[config.mk]
export PLATFORM = asap7
export DESIGN_NAME = sample_delay_aligner
export DESIGN_NICKNAME = d
export VERILOG_FILES = /design/src/rtl/sample_delay_aligner.sv
export SDC_FILE = /design/constraint.sdc
export NUM_CORES = 2
export LEC_CHECK = 0
export ABC_AREA = 1
export BUFFER_PORTS_ARGS = -buffer_cell BUFx2_ASAP7_75t_R
export CAP_MARGIN = 20
export CORE_ASPECT_RATIO = 0.7
export CORE_MARGIN = 1
export CORE_UTILIZATION = 40
export CORNER = TC
export DETAILED_ROUTE_END_ITERATION = 16
export PLACE_DENSITY = 0.53
export SLEW_MARGIN = 0
export SYNTH_ARGS = -nofsm -noshare
export SYNTH_HDL_FRONTEND = slang
export SYNTH_SLANG_ARGS = --single-unit
[constraint.sdc]
# times in ps, capacitances in fF
create_clock -name clk_i -period 1340 [get_ports clk_i]
set_input_delay 67 -clock clk_i [delete_from_list [all_inputs] [get_ports clk_i]]
set_output_delay 67 -clock clk_i [all_outputs]
set_load 2 [all_outputs]
[src/rtl/sample_delay_aligner.sv]
// Valid-counted sample delay line: each sample (with its one-bit sync tag) is
// re-emitted when the D-th following valid sample is accepted.
module sample_delay_aligner #(
    parameter int unsigned IN_DW         = 32,
    parameter int unsigned MAX_DELAY     = 64,
    parameter int unsigned DEFAULT_DELAY = 16,
    parameter int unsigned DELAY_W       = $clog2(MAX_DELAY) + 1
) (
    input  logic               clk_i,
    input  logic               reset_ni,
    input  logic [IN_DW-1:0]   s_axis_in_tdata,
    input  logic               s_axis_in_tvalid,
    input  logic               sync_i,
    input  logic [DELAY_W-1:0] delay_i,
    input  logic               flush_i,
    output logic [IN_DW-1:0]   m_axis_out_tdata,
    output logic               m_axis_out_tvalid,
    output logic               m_axis_out_tuser,
    output logic               primed_o,
    output logic               sync_dropped_o
);

    localparam int unsigned AW = $clog2(MAX_DELAY);

    typedef logic [IN_DW:0] entry_t;

    entry_t             ring_q [MAX_DELAY];
    logic [AW-1:0]      wp_q, wp_d;
    logic [DELAY_W-1:0] dly_q, dly_d;
    logic [DELAY_W-1:0] fill_q, fill_d;
    logic [DELAY_W-1:0] tags_q, tags_d;
    logic [IN_DW-1:0]   tdata_q, tdata_d;
    logic               tvalid_q, tvalid_d;
    logic               tuser_q, tuser_d;
    logic               dropped_q, dropped_d;

    logic               accept;
    logic               primed;
    logic               fire;
    logic [AW-1:0]      rd_addr;
    entry_t             rd_entry;
    logic [DELAY_W-1:0] delay_clamped;

    assign accept   = s_axis_in_tvalid && !flush_i;
    assign primed   = (fill_q == dly_q);
    assign fire     = accept && primed;
    // D == MAX_DELAY wraps onto wp itself; the read still sees the old entry.
    assign rd_addr  = wp_q - dly_q[AW-1:0];
    assign rd_entry = ring_q[rd_addr];

    always_comb begin
        delay_clamped = delay_i;
        if (delay_i == '0) begin
            delay_clamped = DELAY_W'(1);
        end else if (delay_i > DELAY_W'(MAX_DELAY)) begin
            delay_clamped = DELAY_W'(MAX_DELAY);
        end
    end

    always_comb begin
        wp_d      = wp_q;
        dly_d     = dly_q;
        fill_d    = fill_q;
        tags_d    = tags_q;
        tdata_d   = tdata_q;
        tvalid_d  = 1'b0;
        tuser_d   = tuser_q;
        dropped_d = 1'b0;
        if (flush_i) begin
            wp_d      = '0;
            dly_d     = delay_clamped;
            fill_d    = '0;
            tags_d    = '0;
            dropped_d = (tags_q != '0) || (s_axis_in_tvalid && sync_i);
        end else if (accept) begin
            wp_d = wp_q + AW'(1);
            if (!primed) begin
                fill_d = fill_q + DELAY_W'(1);
            end
            if (fire) begin
                tvalid_d = 1'b1;
                tdata_d  = rd_entry[IN_DW-1:0];
                tuser_d  = rd_entry[IN_DW];
            end
            // Net in-flight tag count: a tag entering and one leaving cancel.
            case ({sync_i, fire && rd_entry[IN_DW]})
                2'b10:   tags_d = tags_q + DELAY_W'(1);
                2'b01:   tags_d = tags_q - DELAY_W'(1);
                default: tags_d = tags_q;
            endcase
        end
    end

    always_ff @(posedge clk_i or negedge reset_ni) begin
        if (!reset_ni) begin
            wp_q      <= '0;
            dly_q     <= DELAY_W'(DEFAULT_DELAY);
            fill_q    <= '0;
            tags_q    <= '0;
            tdata_q   <= '0;
            tvalid_q  <= 1'b0;
            tuser_q   <= 1'b0;
            dropped_q <= 1'b0;
        end else begin
            wp_q      <= wp_d;
            dly_q     <= dly_d;
            fill_q    <= fill_d;
            tags_q    <= tags_d;
            tdata_q   <= tdata_d;
            tvalid_q  <= tvalid_d;
            tuser_q   <= tuser_d;
            dropped_q <= dropped_d;
        end
    end

    // Ring contents are never reset; fill gating keeps stale entries unread.
    always_ff @(posedge clk_i) begin
        if (accept) begin
            ring_q[wp_q] <= {sync_i, s_axis_in_tdata};
        end
    end

    assign m_axis_out_tdata  = tdata_q;
    assign m_axis_out_tvalid = tvalid_q;
    assign m_axis_out_tuser  = tuser_q;
    assign primed_o          = primed;
    assign sync_dropped_o    = dropped_q;

endmodule

After elaboration in Yosys (flattened, before gate mapping)
Memory sizes are Yosys's and may differ from the RTL's.
Cells that the tools add are included.
{"block": "totals", "reg_bits": 62, "mem_bits_rw": 2112, "in_bits": 44, "output_inout_bits": 36, "elab_cells": 49, "memories": 1}
{"memory": "ring_q", "depth": 64, "word_bits": 33, "read_ports": 1, "rd_clocked_by_memory_dff": 0, "wr": 1, "line": "27", "source": "entry_t ring_q [MAX_DELAY];"}
{"block": "classes", "n_addsub": 5, "magnitude_cmp": 1, "n_eq_ne": 4, "n_mux": 16, "bitwise_logic": 1, "reduce_logical": 13}
{"cell": "two-way mux 7 bit", "count": 7}
{"cell": "adder 7 x 1 -> 7 bit, second input constant", "count": 2}
{"cell": "case mux 7 bit (2 select lines)", "count": 1}
{"cell": "two-way mux 6 bit", "count": 2}
{"cell": "equality test 7 bit", "count": 1}
{"cell": "> comparator 7 bit, second input constant", "count": 1}
{"cell": "zero test 7 bit", "count": 1}
{"cell": "nonzero test 7 bit", "count": 1}
{"cell": "subtractor 7 x 1 -> 7 bit, second input constant", "count": 1}
{"cell": "adder 6 x 1 -> 6 bit, second input constant", "count": 1}
{"cell": "two-way mux 1 bit", "count": 6}
{"cell": "subtractor 6 bit", "count": 1}
{"cell": "logical AND 1 bit", "count": 4}
{"cell": "AND reduction 2 bit", "count": 2}
{"cell": "AND reduction 3 bit", "count": 1}
{"cell": "nonzero test 3 bit", "count": 1}
{"cell": "equality test 2 x 1 -> 1 bit, second input constant", "count": 1}
{"cell": "equality test 2 bit, second input constant", "count": 1}
{"cell": "inequality test 2 bit, second input constant", "count": 1}
{"cell": "nonzero test 2 bit", "count": 1}
{"cell": "zero test 1 bit", "count": 1}
{"cell": "logical OR 1 bit", "count": 1}
{"cell": "NOT 1 bit", "count": 1}

Depth between registers and ports, before layout
{"block": "depth", "word_depth": 8, "mapped_depth": 22}

Worst setup path after synthesis
No wires, ideal clock.
{"block": "synth_path", "kind": "reg2reg", "from": "reg dly_q[0]", "to": "reg tags_q[4]", "setup_time_ps": 27.6, "t_arrival_ps": 512.4, "t_required_ps": 1312.4, "slack_ps": 800.0, "stages_incl_launch_ff": 21, "n_path_buf": 3, "synth_period_minus_slack_ps": 540.0, "cell_sequence": "DFFASRHQNx1 -> BUFx3 -> INVx1 -> NAND2x1 -> INVx1 -> FAx1 -> BUFx2 -> INVx2 -> BUFx2 -> AOI21x1 -> OAI21x1 -> AOI21x1 -> OAI21x1 -> AND3x1 -> NOR2x1 -> NAND2x2 -> FAx1 -> NAND3x1 -> OA21x2 -> OAI21x1 -> OAI22x1"}
{"block": "synth_via", "elab_chain_len": 7, "word_cells_on_any_way": 12, "classes_between": "add/sub: 1; eq/ne: 3; mux: 3; reduce/logical: 4; memory: 1"}
{"element": "start, declared", "line": "29", "source": "logic [DELAY_W-1:0] dly_q, dly_d;"}
{"element": "start signal, assigned", "line": "97", "source": "dly_q <= DELAY_W'(DEFAULT_DELAY);"}
{"element": "start signal, assigned", "line": "106", "source": "dly_q <= dly_d;"}
{"element": "subtractor 6 bit / equality test 7 bit (equally long branches)", "line": "48, 45"}
{"element": "memory read (64 x 33 bit) / logical AND 1 bit (equally long branches)"}
{"element": "logical AND 1 bit *", "line": "86", "source": "case ({sync_i, fire && rd_entry[IN_DW]})"}
{"element": "equality test 2 x 1 -> 1 bit / equality test 2 bit (equally long branches)", "line": "86"}
{"element": "case mux 7 bit (2 select lines)", "line": "86"}
{"element": "two-way mux 7 bit", "line": "75", "source": "end else if (accept) begin"}
{"element": "two-way mux 7 bit", "line": "69", "source": "if (flush_i) begin"}
{"element": "end signal, assigned", "line": "108", "source": "tags_q <= tags_d;"}
{"element": "end, declared", "line": "31", "source": "logic [DELAY_W-1:0] tags_q, tags_d;"}
Every way passes the cells marked *; elsewhere a longest branch is shown, timed or not. The select of a mux whose other input is x is not followed.
A chain may end at the register's enable or synchronous reset.

Final worst setup path
{"block": "layout_path", "from": "reg wp_q[0]", "to": "reg tdata_q[5], in the netlist m_axis_out_tdata[5]"}
{"block": "layout_via", "elab_chain_len": 2}
{"element": "start, declared", "line": "28", "source": "logic [AW-1:0] wp_q, wp_d;"}
{"element": "start signal, assigned", "line": "105", "source": "wp_q <= wp_d;"}
{"element": "subtractor 6 bit", "line": "48", "source": "assign rd_addr = wp_q - dly_q[AW-1:0];"}
{"element": "memory read (64 x 33 bit)"}
{"element": "end signal, assigned", "line": "109", "source": "tdata_q <= tdata_d;"}
{"element": "end, declared", "line": "32", "source": "logic [IN_DW-1:0] tdata_q, tdata_d;"}
Every way passes these cells.

==> metrics.cfg <==
[run_status]
status = completed

[routing]
vias = 102700
drc = 0
route.m4.wl_mm = 3.397
firstDrtPassIters = 4
viasPerCell = 8.943
wl_m2_mm = 17.45
ant_nets = 0
wl_per_cell_um = 3.464
drtIter0Drc = 2056
drt_wl_total_mm = 39.77
dr_wl_m3_mm = 18.27

[worst_setup_path]
critPathLaunchType = flip-flop
path_buf_inv = 5
critPathRequiredTime_ps = 1443
r2r-end = m_axis_out_tdata[5]
r2r_start = wp_q[0]
slowest_delay_ps = 106
crit_top_cell = AO21x1
path_class = reg -> reg
rrSetupSlack_ps = 449
crit_path_max_fanout = 60
cp_slowest_cell = BUFx3
crit_chain = NAND2x1 > INVx1 > FAx1 > BUFx3 > BUFx3 > BUFx3 > BUFx3 > AO21x1 > AO21x1 > AO21x1 > AO21x1 > AOI21x1 > OR3x1 > OA211x2 > AO21x1
cp_top_family = buffers and inverters
worstRegToRegCells = 15
crit_path_end_kind = flip-flop
cp.arrival_ps = 994

[final_layout]
area_growth_pct = 2.435
n_fill_cell = 16820
antenna_cells = 0
final_area_um2 = 1495
nets = 10870
fin_cells = 11480
final_layout_size_suffix_gt1_frac = 0.2230
fin_util = 0.4128

[placement]
port_buffers = 79
post_dp_cell_area_um2 = 1424
pre_cts_ws_ps = 484.6
gp_congestion = 0.5653
dp_hpwl_mm = 22.51
place_inst = 11200

[grt]
grt_max_degree = 125
grt_pass1_wl_mm = 56.71
grt_use_total = 0.1175
first_global_vias = 87790
overflow = 0

[hold_path]
holdPathStages = 3
worstHoldStart = s_axis_in_tdata[10]
hold_end = ring_q[27][10]
hold_path_class = in -> reg

[pwr]
seq_power_share = 0.402
vdd.ir_drop.worst_v = 0.001743
leakagePower_nw = 1450
p_switching_mw = 1.416
swShare = 0.2836
internal-power_mw = 3.575
totalPowerFinal_mw = 4.992
combPwrFrac = 0.252
power_density_nw_per_um2 = 3338
p_clk_frac = 0.346

[clock_tree]
clkTransAtPathRegs_ps = 22
cts_setup_buffers = 0
clock_latency_ps = 124
clock-root-buffer = BUFx16f
cts_buffer_depth = 3
cts_tree = done
cts_sinks = 2174
numCtsBuffers = 111
htreeDepth = 3

[yosys]
yosysSeqAreaShare = 0.4379
synth_cells = 11420
synth_area_leaders = DFFHQNx1, AO21x1, OA21x2
yosysMostFrequentCell = AO21x1
synth.distinct_cells = 42
syn_area_um2 = 1460
yosysTopAreaCell = DFFHQNx1
synth-main-ff-cell = DFFHQNx1
synthTopCellsByCount = AO21x1, DFFHQNx1, NAND2x1, OA21x2, BUFx2
synth-seq-cells = 2174
yosysWarnings = 1
synth_top_area_frac = 0.4218
async_reset_ff_frac = 0.02852
avgSynthCellArea_um2 = 0.1279

[timing]
setup_viol = 0
finalCritPeriodShare = 0.6649
whs_ps = 19.97
fmax_ghz = 1.122
setup_ws_ps = 449.0
fin_worst_skew_ps = 16.17
drv_slew = 0
tns_ps = 0
hold_violations = 0
tightest_slew_ps = 312.2
fin_crit_ps = 891.0
relSlewSlack = 0.02427
rsz0062_at_grt = false

[flow_run]
max_cap_viol_count = 0

[floorplan]
die_h_um = 52.55
core_region_area_um2 = 3623
ioPinCount = 80
rows = 186
initial_core_util = 0.4030
die-area_um2 = 3899
die_w_um = 74.21

## per-layer routing
layer | part of all wire | track usage
M6 | 0.000025 | 0
M7 | 0 | 0
M5 | 0.016 | 0.01346
M2 | 0.44 | 0.3134
M3 | 0.46 | 0.2275
M4 | 0.085 | 0.01869
## area by class of cell
class,instances,area (µm²),share of cell area
inverter,310,13.88,0.009281
sequential,2174,639.4,0.4275
clock inverter,33,3.441,0.002301
clock buffer,176,61.06,0.04083
timing repair buffer,380,36.68,0.02453
tap,560,16.33,0.01092
tie,62,2.712,0.001813
multi-input combinational,7787,722.0,0.4828
## registers in the layout (all words and copies together), names as in the netlist
signal / flops
ring_q: 2112
m_axis_out_tuser: 1
dly_q: 7
fill_q: 7
m_axis_out_tvalid: 1
sync_dropped_o: 1
m_axis_out_tdata: 32
wp_q: 6
tags_q: 7
## worst max-delay path by stage
| stage | endpoint | cells after the start | slack [ps] | startpoint |
|---|---|---|---|---|
| 2_1_floorplan | tags_q[4] | 20 | 800 | dly_q[0] |
| 3_3_place_gp | tags_q[6] | 20 | 480 | wp_q[0] |
| 3_5_place_dp | m_axis_out_tdata[4] | 15 | 485 | wp_q[0] |
| 4_1_cts | m_axis_out_tdata[5] | 15 | 467 | wp_q[0] |
| 5_1_grt | m_axis_out_tdata[19] | 16 | 420 | wp_q[0] |
| 6_report | m_axis_out_tdata[5] | 15 | 449 | wp_q[0] |
## cell usage in the layout, fill, tap and decap left out, types with 68 or more instances in the layout
cell type,instances
AND3x1,115
AO21x1,3087
AOI21x1,162
BUFx2,164
BUFx24,127
BUFx3,170
DFFHQNx1,2112
INVx1,303
NAND2x1,1754
NOR2x1,640
OA21x2,1723
OAI21x1,68
## repair_timing
item	4_1_cts	5_1_grt
endpoints found under the hold margin	294	0
gates resized for setup	0	0
hold buffers	69	0
## power groups by stage
stage	Sequential, mW	Clock, mW	Combinational, mW
final	2.01	1.73	1.26
after global routing	2.00	1.79	1.32
after CTS	2.01	1.74	1.26
after detailed placement	2.07	0	1.25
after global placement	2.07	0	1.25
after floorplan	2.07	0	1.03
## logic make-up (layout without fill, tap and decap cells)
group	count (synthesis)	count (layout)	synth area share
compound gates	5140	5140	0.3341
simple gates	2617	2617	0.1571
flops	2174	2174	0.4379
buf+inv	1454	899	0.06748
xor+xnor	27	27	0.002996
fa+ha+maj	3	3	0.0003695
other cells	1	62	0.00002996
## tightest hold or removal path: stages
cell	delay [ps]
BUFx2	15
BUFx2	34
OA21x2	32
No activity file was read; power rests on OpenSTA's default activity.
